===== src/rtl/fifo_rr_write_ctrl.sv =====
`default_nettype none
// ============================================================================
// Module : fifo_rr_write_ctrl
// Brief  : Pointer/flag controller with a round-robin write arbiter for a
//          single-clock first-word-fall-through FIFO memory array.
// Rev    : 1.0 - initial release
// ============================================================================
module fifo_rr_write_ctrl #(
   parameter int WIDTH     = 8,
   parameter int PTR_WIDTH = 5,
   parameter int DEPTH     = 16,
   parameter int NREQ      = 4,
   parameter int AF_LEVEL  = 12
) (
   input  logic                    clk,
   input  logic                    rstn,
   input  logic [NREQ-1:0]         req_in,
   input  logic [NREQ*WIDTH-1:0]   data_in,
   output logic [NREQ-1:0]         grant_out,
   input  logic                    read_in,
   output logic                    empty_out,
   output logic                    full_out,
   output logic                    almost_full_out,
   output logic [PTR_WIDTH-1:0]    count_out,
   output logic                    underflow_out,
   output logic                    mem_write_out,
   output logic [PTR_WIDTH-1:0]    mem_write_ptr_out,
   output logic [PTR_WIDTH-1:0]    mem_read_ptr_out,
   output logic [WIDTH-1:0]        mem_data_out
);

   localparam int                   IDX_W      = (NREQ > 1) ? $clog2(NREQ) : 1;
   localparam logic [PTR_WIDTH-1:0] C_DEPTH    = PTR_WIDTH'(DEPTH);
   localparam logic [PTR_WIDTH-1:0] C_AF_LEVEL = PTR_WIDTH'(AF_LEVEL);
   localparam logic [IDX_W-1:0]     C_LAST_RST = IDX_W'(NREQ - 1);
   localparam logic [IDX_W:0]       C_NREQ_EXT = (IDX_W+1)'(NREQ);

   logic [PTR_WIDTH-1:0] r_wptr;
   logic [PTR_WIDTH-1:0] r_rptr;
   logic                 r_underflow;
   logic [IDX_W-1:0]     r_last_q;

   logic [PTR_WIDTH-1:0] w_count;
   logic                 w_empty;
   logic                 w_full;
   logic [NREQ-1:0]      w_grant;
   logic [IDX_W-1:0]     w_grant_idx;
   logic                 w_found;
   logic [IDX_W:0]       w_sum;
   logic [IDX_W-1:0]     w_cand;
   logic                 w_write;
   logic [WIDTH-1:0]     w_data;

   // With DEPTH == 2**(PTR_WIDTH-1), count == DEPTH is exactly "MSBs differ, low bits equal".
   assign w_count = r_wptr - r_rptr;
   assign w_empty = (r_wptr == r_rptr);
   assign w_full  = (w_count == C_DEPTH);

   // Search starts one past the last winner; grants are suppressed in reset and when full.
   always_comb begin
      w_grant     = '0;
      w_grant_idx = '0;
      w_found     = 1'b0;
      w_sum       = '0;
      w_cand      = '0;
      if (rstn && !w_full) begin
         for (int k = 1; k <= NREQ; k++) begin
            w_sum = {1'b0, r_last_q} + (IDX_W+1)'(k);
            if (w_sum >= C_NREQ_EXT) begin
               w_sum = w_sum - C_NREQ_EXT;
            end
            w_cand = w_sum[IDX_W-1:0];
            if (!w_found && req_in[w_cand]) begin
               w_grant[w_cand] = 1'b1;
               w_grant_idx     = w_cand;
               w_found         = 1'b1;
            end
         end
      end
   end

   assign w_write = |w_grant;

   always_comb begin
      w_data = '0;
      for (int i = 0; i < NREQ; i++) begin
         if (w_grant[i]) begin
            w_data = w_data | data_in[i*WIDTH +: WIDTH];
         end
      end
   end

   always_ff @(posedge clk) begin
      if (!rstn) begin
         r_wptr      <= '0;
         r_rptr      <= '0;
         r_underflow <= 1'b0;
         r_last_q    <= C_LAST_RST;
      end else begin
         if (w_write) begin
            r_wptr   <= r_wptr + PTR_WIDTH'(1);
            r_last_q <= w_grant_idx;
         end
         if (read_in) begin
            if (w_empty) begin
               r_underflow <= 1'b1;
            end else begin
               r_rptr <= r_rptr + PTR_WIDTH'(1);
            end
         end
      end
   end

   assign grant_out         = w_grant;
   assign mem_write_out     = w_write;
   assign mem_data_out      = w_data;
   assign mem_write_ptr_out = r_wptr;
   assign mem_read_ptr_out  = r_rptr;
   assign empty_out         = w_empty;
   assign full_out          = w_full;
   assign count_out         = w_count;
   assign almost_full_out   = (w_count >= C_AF_LEVEL);
   assign underflow_out     = r_underflow;

endmodule
`default_nettype wire

===== config.mk =====
export PLATFORM = ihp-sg13g2
export DESIGN_NAME = fifo_rr_write_ctrl
export DESIGN_NICKNAME = d
export VERILOG_FILES = /design/src/rtl/fifo_rr_write_ctrl.sv
export SDC_FILE = /design/constraint.sdc
export NUM_CORES = 1
export LEC_CHECK = 0
export BUFFER_PORTS_ARGS = -buffer_cell sg13g2_buf_2
export CAP_MARGIN = 40
export CORE_UTILIZATION = 50
export DETAILED_ROUTE_END_ITERATION = 12
export GPL_TIMING_DRIVEN = 0
export HOLD_SLACK_MARGIN = 0.1
export PLACE_DENSITY = 0.82
export REMOVE_ABC_BUFFERS = 1
export SLEW_MARGIN = 20
export SYNTH_ARGS = -nofsm -noshare
export SYNTH_HDL_FRONTEND = slang
export SYNTH_SLANG_ARGS = --single-unit

===== constraint.sdc =====
create_clock -name clk -period 1.9 [get_ports clk]
set_clock_uncertainty 0.15 [all_clocks]
set_input_delay 0.285 -clock clk [delete_from_list [all_inputs] [get_ports clk]]
set_output_delay 0.285 -clock clk [all_outputs]
set_load 0.02 [all_outputs]

== Word level (Yosys, flattened, before mapping) ==
Cells that the tools add are included.
Storage, ports and cells
  register bits after elaboration: 13
  latch bits: 0
  bits in writable memories: 0
  memory bits (read-only): 0
  bits of input ports: 39
  output and inout bits: 32
  word-level logic and storage cells: 99
  memories kept: 0
Cells by class
  add/subtract/negate cells: 11
  multipliers: 0
  divide/modulo/power cells: 0
  order comparisons: 13
  equal/unequal tests: 2
  shift operators: 0
  mux-type cells: 47
  bitwise operators: 7
  reduce and logical (&&, ||, !) cells: 15
Operators by type and width (count)
  4-bit 2-to-1 mux: 8
  8-bit 2-to-1 mux: 4
  2-bit 2-to-1 mux: 13
  8-bit OR: 3
  1-bit 2-to-1 mux: 14
  3-bit >= comparator (second input constant): 4
  2-bit by 3-bit < comparator with 1-bit output (second input constant): 4
  4-bit OR: 3
  5-bit by 1-bit adder with 5-bit output (second input constant): 2
  1-bit binary-select mux with 2-bit select: 4
  1-bit demux with 2-bit select: 4
  2-bit by 1-bit >= comparator with 1-bit output (second input constant): 4
  1-bit logical AND: 8
  2-bit by 1-bit subtractor with 2-bit output (second input constant): 4
  2-bit by 2-bit adder with 3-bit output (second input constant): 2
  5-bit equality test: 1
  5-bit equality test (second input constant): 1
  5-bit by 4-bit >= comparator with 1-bit output (second input constant): 1
  5-bit subtractor: 1
  1-bit logical NOT: 4
  2-bit AND reduction: 2
  4-bit OR reduction: 1
  2-bit by 1-bit adder with 3-bit output (second input constant): 1
  2-bit by 3-bit adder with 3-bit output (second input constant): 1
  1-bit NOT: 1

== Logic depth before layout (Yosys ltp) ==
Gate-level depths: netlist of the first run.
  depth in word-level cells: 28
  depth in mapped cells: 8
  depth with buffers taken out: 6

== Worst setup path after synthesis of the first run ==
Ideal clock, no wire load.
  path type: reg2out
  start: register r_rptr[0], in the netlist mem_read_ptr_out[0]
  end: output mem_data_out[0]
  data arrival time: 1.335 ns
  required time: 1.465 ns
  setup slack: 0.130 ns
  stages on the path, launching flop included: 9
  buffers on the path: 2
  cell sequence: dfrbpq_1 -> nor2b_2 -> a221oi_1 -> buf_2 -> o21ai_1 -> and4_1 -> o21ai_1 -> buf_4 -> a21oi_1
On the way
  word-level cells in the longest chain between the ends: 12
RTL lines
  from (decl): RTL line 39  | logic [PTR_WIDTH-1:0] r_rptr;
  from (signal assigned): RTL line 108  | r_rptr <= r_rptr + PTR_WIDTH'(1);
  5-bit subtractor (*): RTL line 55  | assign w_count = r_wptr - r_rptr;
  5-bit equality test (*): RTL line 57  | assign w_full = (w_count == C_DEPTH);
  1-bit logical NOT (*): RTL line 66  | if (rstn && !w_full) begin
  1-bit logical AND (*): RTL line 66
  4-bit 2-to-1 mux (*): RTL line 66
  8-bit 2-to-1 mux: RTL line 87  | if (w_grant[i]) begin
  8-bit OR: RTL line 88  | w_data = w_data | data_in[i*WIDTH +: WIDTH];
  8-bit 2-to-1 mux: RTL line 87
  8-bit OR: RTL line 88
  8-bit 2-to-1 mux: RTL line 87
  8-bit OR: RTL line 88
  8-bit 2-to-1 mux (*): RTL line 87
  to (decl): RTL line 29  | output logic [WIDTH-1:0] mem_data_out
Every way passes the cells marked *; elsewhere a longest branch is shown, timed or not.

== Worst setup path after layout of the first run ==
  start: register r_rptr[0], in the netlist mem_read_ptr_out[0]
  end: output mem_data_out[2]
Same word-level chain as after synthesis.

==> results.toml, run 1 <==
[floorplan]
core_area_um2 = 4800
die_height_um = 106
die-area_um2 = 11300
initial_core_util = 0.529
fp.dieW_um = 106
ioPinCount = 71
taps = 0
core.rowCount = 18

[global_routing]
gr-total-overflow = 0
grt_pass1_wl_um = 10500
antenna_found_initial = 0
grt_usage = 0.0847
grt_pass1_vias = 1682
grt_start_max_net_pins = 9

[clocking]
cts_tree = "done"
path_clk_slew_ps = 50
postCtsHoldBufs = 0
worstSkewPairLatency_ps = 180
cts_root_buf = "buf_4"
htreeDepth = 1
cts_buffers = 3
cts_max_path_buffers = 2
cts.sinks = 13

[setup_path]
critPathKind = "reg -> out"
critPathMaxStageDelay_ps = 210
cp.required_ps = 1460
start_kind = "flip-flop"
cp.arrival_ps = 1520
critical-path-top-delay-family = "buffers and inverters"
critical-path-slowest-cell = "and4_1"
worst-path-buf-inv = 4
critPathMaxFanout = 8
cp-end-kind = "output pin"
cp_cell_sequence = "nor2b_2, a221oi_1, buf_2, buf_1, o21ai_1, and4_1, o21ai_1, buf_4, a21oi_1, buf_2"

[synth]
yosysWarnings = 1
netlist_area_um2 = 2540
synth-seq-cells = 13
yosysTopAreaCell = "dfrbpq_1"
netlist_top_cells_area = "dfrbpq_1 25%, a21oi_1 10%, o21ai_1 6.8%"
syn-mean-instance-area_um2 = 12.5
netlist_instances = 203
ys_seq_area_frac = 0.251
yosysTopAreaCellShare = 0.251
synth_cell_types = 31

[final_layout]
fin_area_um2 = 3640
drive_gt1_frac = 0.334
area_growth_pct = 43.3
fill_cells = 243
layout_common_cells = "78 x buf_2, 35 x buf_1, 22 x a21oi_1"
fin_cells = 326
fin_util = 0.758
nets = 366
final_common_cell = "buf_2"
diodes = 0

[job]
maxCapViolations = 0

[drt]
wl_metal2_um = 3910
first_pass_iters = 4
highest-signal-layer = "Metal4"
vias = 1836
wire_per_inst_um = 22.3
metal3_length_um = 2950
drt_wl_total_um = 7260
drt_iter0_markers = 109
viasPerCell = 5.63
drc = 0
route.metal4.wl_um = 397
detail-route-antenna-nets = 0

[sta]
setup-tns-final_ps = -539
setup_ws_ps = -54.6
period_minus_slack_ps = 1950
fin_crit_sh = 1.03
worst_pin_slew_ps = 249
rsz0062_at_grt = "true"
drv_slew = 0
finalSetupViolCount = 13
worst_slew_margin_rel = 0.901
timing.fmax_mhz = 512
fanout_violations = 0
timing_hold_violations_final = 0

[min_path]
hp-class = "reg -> reg"

[power]
p_leak_nw = 95.4
peakVddDrop_mv = 2.57
power_density_nw_per_um2 = 290

[placed_design]
place.gp.congestion = 0.603
place_area_um2 = 3250
hpwl_um = 5250
place_inst = 291
place_ws_ps = -135
port_buffers = 70

[run_status]
violations = "negative setup slack"
status = "finished with violations"
what timing repair did:
action,in CTS,in global routing
endpoints found under the hold margin,0,0
setup buffers,17,15
pin swaps,6,8
gates resized for setup,11,18
endpoints found under the setup margin,21,20
per-stage QoR:
stage,hold WS [ps],power [mW]
6_report,140,1.05
5_1_grt,156,1.11
4_1_cts,139,1.01
3_5_place_dp,126,0.862
3_3_place_gp,124,0.833
2_1_floorplan,171,0.692
cells by family (layout without fill, tap and decap cells):
group / count (synthesis) / in the layout / share of synthesized area
flip-flops: 13 / 13 / 0.251
multiplexers: 7 / 7 / 0.0500
XOR/XNOR: 6 / 6 / 0.0343
buffers and inverters: 22 / 133 / 0.0779
AND/OR/NAND/NOR: 91 / 91 / 0.329
AO/OA/AOI/OAI: 63 / 63 / 0.255
other: 1 / 13 / 0.00286
report_power, final:
group          internal (mW)  switching, mW  total [mW]
logic                  0.228          0.284       0.512
registers              0.404         0.0188       0.423
clock network         0.0599         0.0589       0.119
total                  0.692          0.362        1.05
metal layers:
metal   global-route usage  vias up
Metal1                   -      960
Metal3               0.124       75
Metal5                   0        -
Metal2               0.225      801
Metal4             0.00174        0
layout make-up:
cell class / count / area, um2 / area share
Inverter: 11 / 59.9 / 0.0165
Clock inverter: 1 / 5.44 / 0.00150
Sequential cell: 13 / 648 / 0.178
Multi-Input combinational cell: 167 / 1750 / 0.480
Timing Repair Buffer: 118 / 1040 / 0.287
Tie cell: 13 / 94.3 / 0.0259
Clock buffer: 3 / 43.5 / 0.0120
Yosys cell counts, drive strengths merged:
master   n
or3      7
nor4     1
and4     2
mux2     7
nand3    4
buf     11
nor2b   10
dfrbpq  13
nor2    17
nor3     4
nand2   19
xnor2    3
nand2b   6
a22oi    1
a21o     4
a221oi  11
tiehi    1
a21oi   28
nand4    4
or2      2
and2    14
xor2     3
nand3b   1
o21ai   19
inv     11
path summary, 6_finish.rpt:
check | startpoint | slack, ps | depth (start not counted) | endpoint
worst max-delay path | mem_read_ptr_out[0] | -50 | 10 | mem_data_out[2]
worst min-delay path | underflow_out | 140 | 2 | underflow_out
worst max register to register | mem_read_ptr_out[0] | 200 | 10 | r_last_q[0]
worst min register to register | underflow_out | 140 | 2 | underflow_out
worst min-delay path, cell delays in order, from the launching register on:
cell	delay, ps
dfrbpq_1	180
a21oi_1	40
nor2_1	30
sequential cells by signal, indices dropped and copies added, names as in the netlist:
| name | cells |
|---|---|
| r_last_q | 2 |
| mem_write_ptr_out | 5 |
| mem_read_ptr_out | 5 |
| underflow_out | 1 |
(Power assumes the default switching activity.)
==> run 2, diff against run 1 <==
Clock period 1.9 ns to 2 ns, I/O delays scaled along.
==> run 2 against run 1 <==
Against the previous run: total power decreased by 6.2%; sequential power down 5.2%; clock-buffer cell count did not move; the flow still finishes with violations (negative setup slack); cell count decreased by 2.5%; critical path depth is 5 higher; global-route usage is 0.52 points lower.
==> results.toml, run 2 (synthesized netlist as in run 1, its figures left out) <==
[sta]
finalSetupViolCount = 1
fanout_violations = 0
timing_hold_violations_final = 0
setup_ws_ps = -13.5
timing.fmax_mhz = 497
fin_crit_sh = 1.01
worst_slew_margin_rel = 0.850
drv_slew = 0
period_minus_slack_ps = 2010
worst_pin_slew_ps = 376
rsz0062_at_grt = "true"

[final_layout]
fin_area_um2 = 3560
multiInputGateArea_um2 = 1740
fin_util = 0.741
fin_cells = 318
diodes = 0
nets = 358
layout_common_cells = "77 x buf_2, 30 x buf_1, 23 x a21oi_1"
fill_cells = 252
final_common_cell = "buf_2"
area_growth_pct = 40.1
drive_gt1_frac = 0.327
regArea_um2 = 646

[setup_path]
critPathMaxStageDelay_ps = 230
cp-end-kind = "output pin"
cp_cell_sequence = "nor2b_2, buf_1, buf_1, buf_1, buf_1, buf_1, buf_1, buf_1, buf_1, buf_1, buf_1, buf_1, buf_2, xnor2_1, buf_2"
rrSetupSlack_ps = 120
critPathMaxFanout = 8
cp.arrival_ps = 1560
start_kind = "flip-flop"
r2r-start = "mem_read_ptr_out[0]"
cp.required_ps = 1550
critical-path-slowest-cell = "dfrbpq_2"
reg2regPathDepth = 9
rr_endpoint = "r_last_q[0]"
critPathKind = "reg -> out"
cp_common_cell = "buf_1"

[power]
p_leak_nw = 98.5
peakVddDrop_mv = 3.25
power_density_nw_per_um2 = 278

[clocking]
postCtsHoldBufs = 0
cts_max_path_buffers = 2
cts_buffers = 3
htreeDepth = 1
cts_tree = "done"
cts_root_buf = "buf_4"
worstSkewPairLatency_ps = 180
cts.sinks = 13
path_clk_slew_ps = 50

[drt]
drc = 0
first_pass_iters = 4
wire_per_inst_um = 21.6
drt_wl_total_um = 6860
drt_iter0_markers = 79
metal3_length_um = 2810
vias = 1735
route.metal4.wl_um = 244
viasPerCell = 5.46
wl_metal2_um = 3800
detail-route-antenna-nets = 0

[floorplan]
core_area_um2 = 4800
initial_core_util = 0.529
ioPinCount = 71
taps = 0
fp.dieW_um = 106
die_height_um = 106
core.rowCount = 18
die-area_um2 = 11300

[placed_design]
place.gp.congestion = 0.603
port_buffers = 70
hpwl_um = 5250
place_area_um2 = 3250
place_inst = 291

[global_routing]
antenna_found_initial = 0
grt_start_max_net_pins = 9
grt_pass1_wl_um = 9970
gr-total-overflow = 0
grt_usage = 0.0795
grt_pass1_vias = 1620

[min_path]
hold_end = "underflow_out"
hold_start = "underflow_out"
hp-class = "reg -> reg"
hold_depth = 2

[run_status]
status = "finished with violations"
violations = "negative setup slack"

[job]
maxCapViolations = 0
==> run 2: power by group <==
group | internal, mW | switching (mW)
combinational | 0.211 | 0.263
clock | 0.0569 | 0.0566
sequential | 0.384 | 0.0173
==> run 2: through the flow <==
step	power (mW)	TNS (ps)	setup WS [ps]	hold WS [ps]
3_3_place_gp	0.791	-2500	-209	124
6_report	0.989	-13.5	-13.5	136
3_5_place_dp	0.819	-364	-49.9	126
4_1_cts	0.941	0	13.2	139
2_1_floorplan	0.657	0	31.1	171
5_1_grt	1.05	-1400	-129	155
==> run 2: how the worst max path moves through the flow <==
| stage | startpoint | to | slack [ps] | cells past startpoint |
|---|---|---|---|---|
| after global placement | mem_read_ptr_out[1] | mem_write_out | -210 | 7 |
| after global routing | mem_read_ptr_out[0] | count_out[1] | -130 | 15 |
| after CTS | mem_read_ptr_out[0] | mem_data_out[7] | 10 | 10 |
| after floorplan | mem_read_ptr_out[0] | mem_data_out[0] | 30 | 6 |
| after detailed placement | mem_read_ptr_out[0] | mem_data_out[7] | -50 | 8 |
| final | mem_read_ptr_out[0] | count_out[1] | -10 | 15 |
==> run 2: layout make-up <==
| cell class | count | area share |
|---|---|---|
| clock buffer | 3 | 0.0122 |
| clock inverter | 1 | 0.00153 |
| inverter | 11 | 0.0168 |
| multi-input combinational | 167 | 0.489 |
| sequential | 13 | 0.182 |
| tie | 13 | 0.0265 |
| timing repair buffer | 110 | 0.272 |
==> run 2: critical path, delay by kind of cell, from the launching register on <==
family,cells,cell delay (ps)
DFF,1,230
and+or+nand+nor,1,140
buffers and inverters,13,930
xor gates and xnor gates,1,80
==> run 2: timing repair <==
action / CTS / global route
gates resized for setup: 4 / 21
endpoints found under the hold margin: 0 / 0
pin swaps: 3 / 6
setup buffers: 4 / 19
setup endpoints to repair: 15 / 15
==> run 2: per-layer routing <==
metal | track usage | part of all wire
Metal5 | 0 | 0
Metal3 | 0.120 | 0.41
Metal4 | 0.00262 | 0.036
Metal2 | 0.206 | 0.55
==> run 3, diff against run 2 <==
Clock period 2 ns to 2.5 ns, I/O delays scaled along.
==> run 3 against run 2 <==
Against the previous run: the flow now finishes without violations; global-route usage decreased by 0.11 points; cell count decreased by 7.2%; via count decreased by 8.8%; non-clock buffer count decreased by 23; combinational power decreased by 30%; core utilization decreased by 5.4 points; routed wire length decreased by 8.7%; critical endpoint is now mem_data_out[2].
==> results.toml, run 3 (synthesized netlist as in run 1, its figures left out) <==
[setup_path]
critical-path-top-delay-family = "compound AO/OA/AOI/OAI gates"
cp-end-kind = "output pin"
cp.required_ps = 1980
critical-path-slowest-cell = "a221oi_1"
cp.arrival_ps = 1830
worst-path-buf-inv = 2
start_kind = "flip-flop"
critPathMaxStageDelay_ps = 400
critPathKind = "reg -> out"
critPathMaxFanout = 8
cp_cell_sequence = "nor2b_2, a221oi_1, or3_1, and4_1, o21ai_1, buf_1, a21oi_1, buf_2"

[sta]
rsz0062_at_grt = "false"
drv_slew = 0
fin_crit_sh = 0.940
period_minus_slack_ps = 2350
finalSetupViolCount = 0
worst_slew_margin_rel = 0.814
timing.fmax_mhz = 425
fanout_violations = 0
setup-tns-final_ps = 0
timing_hold_violations_final = 0
worst_pin_slew_ps = 465

[run_status]
status = "finished, final reports clean"

[power]
p_leak_nw = 109
power_density_nw_per_um2 = 225
peakVddDrop_mv = 1.45
fin_total_pwr_mw = 0.743

[floorplan]
die_height_um = 106
fp.dieW_um = 106
ioPinCount = 71
die-area_um2 = 11300
initial_core_util = 0.529
taps = 0
core_area_um2 = 4800
core.rowCount = 18

[placed_design]
hpwl_um = 5250
place.gp.congestion = 0.603
place_area_um2 = 3250
port_buffers = 70

[clocking]
cts_setup_buffers = 0
postCtsHoldBufs = 0
htreeDepth = 1
ctsResizeCount = 0
cts.sinks = 13
cts_max_path_buffers = 2
cts_root_buf = "buf_4"
cts_tree = "done"
path_clk_slew_ps = 50
worstSkewPairLatency_ps = 180
cts_buffers = 3

[drt]
drt_wl_total_um = 6260
highest-signal-layer = "Metal4"
viasPerCell = 5.36
first_pass_iters = 4
vias = 1582
route.metal4.wl_um = 149
drc = 0
detail-route-antenna-nets = 0
drt_iter0_markers = 82
wire_per_inst_um = 21.2
wl_metal2_um = 3430
metal3_length_um = 2680

[final_layout]
nets = 335
fill_cells = 275
final_common_cell = "buf_2"
layout_common_cells = "70 x buf_2, 28 x a21oi_1, 19 x o21ai_1, 19 x nand2_1, 17 x buf_1"
fin_area_um2 = 3300
regArea_um2 = 637
drive_gt1_frac = 0.271
diodes = 0
multiInputGateArea_um2 = 1700
area_growth_pct = 29.8

[global_routing]
grt_usage = 0.0784
grt_pass1_vias = 1616
grt_pass1_wl_um = 9850
grt_start_max_net_pins = 9
antenna_found_initial = 0
gr-total-overflow = 0

[min_path]
hp-class = "reg -> reg"

[job]
maxCapViolations = 0
[run 3: cell types whose count changed in the layout (fill, tap and decap cells not counted), sizes merged]
cell  previous run  this run
buf            113        90
[run 3: where the power goes]
part	switching, mW	internal (mW)	total (mW)
clock network	0.0446	0.0455	0.0901
registers	0.0143	0.305	0.319
logic	0.195	0.138	0.333
total	0.254	0.489	0.743
[run 3: final cells by class]
class	instances	share of cell area
timing repair buffer	87	0.230
inverter	11	0.0182
multi-input combinational	167	0.515
clock inverter	1	0.00165
sequential	13	0.193
tie	13	0.0286
clock buffer	3	0.0132
[run 3: layer usage]
metal   vias up  track usage
Metal5        -            0
Metal4        0      0.00262
Metal3       31        0.120
Metal2      652        0.201
Metal1      899            -
[run 3: metrics by stage]
step	setup WS (ps)	hold WS, ps	std cells	utilization
2_1_floorplan	456	171	204	-
3_3_place_gp	216	124	274	0.651
3_5_place_dp	375	126	291	0.676
4_1_cts	167	139	295	0.687
5_1_grt	13.0	156	295	0.687
6_report	150	136	295	0.687
[run 3: worst register-to-register path, stage by stage, from the launching register on]
cell,delay (ps)
dfrbpq_1,240
nor2b_2,130
a221oi_1,400
or3_1,210
nand4_1,350
a221oi_1,260
mux2_1,200
[run 3: path summary, 6_finish.rpt]
path | startpoint | end | slack, ps | depth (start not counted)
worst max-delay path | mem_read_ptr_out[0] | mem_data_out[2] | 150 | 8
worst min-delay path | underflow_out | underflow_out | 140 | 2
worst max register to register | mem_read_ptr_out[0] | r_last_q[0] | 450 | 6
worst min register to register | underflow_out | underflow_out | 140 | 2
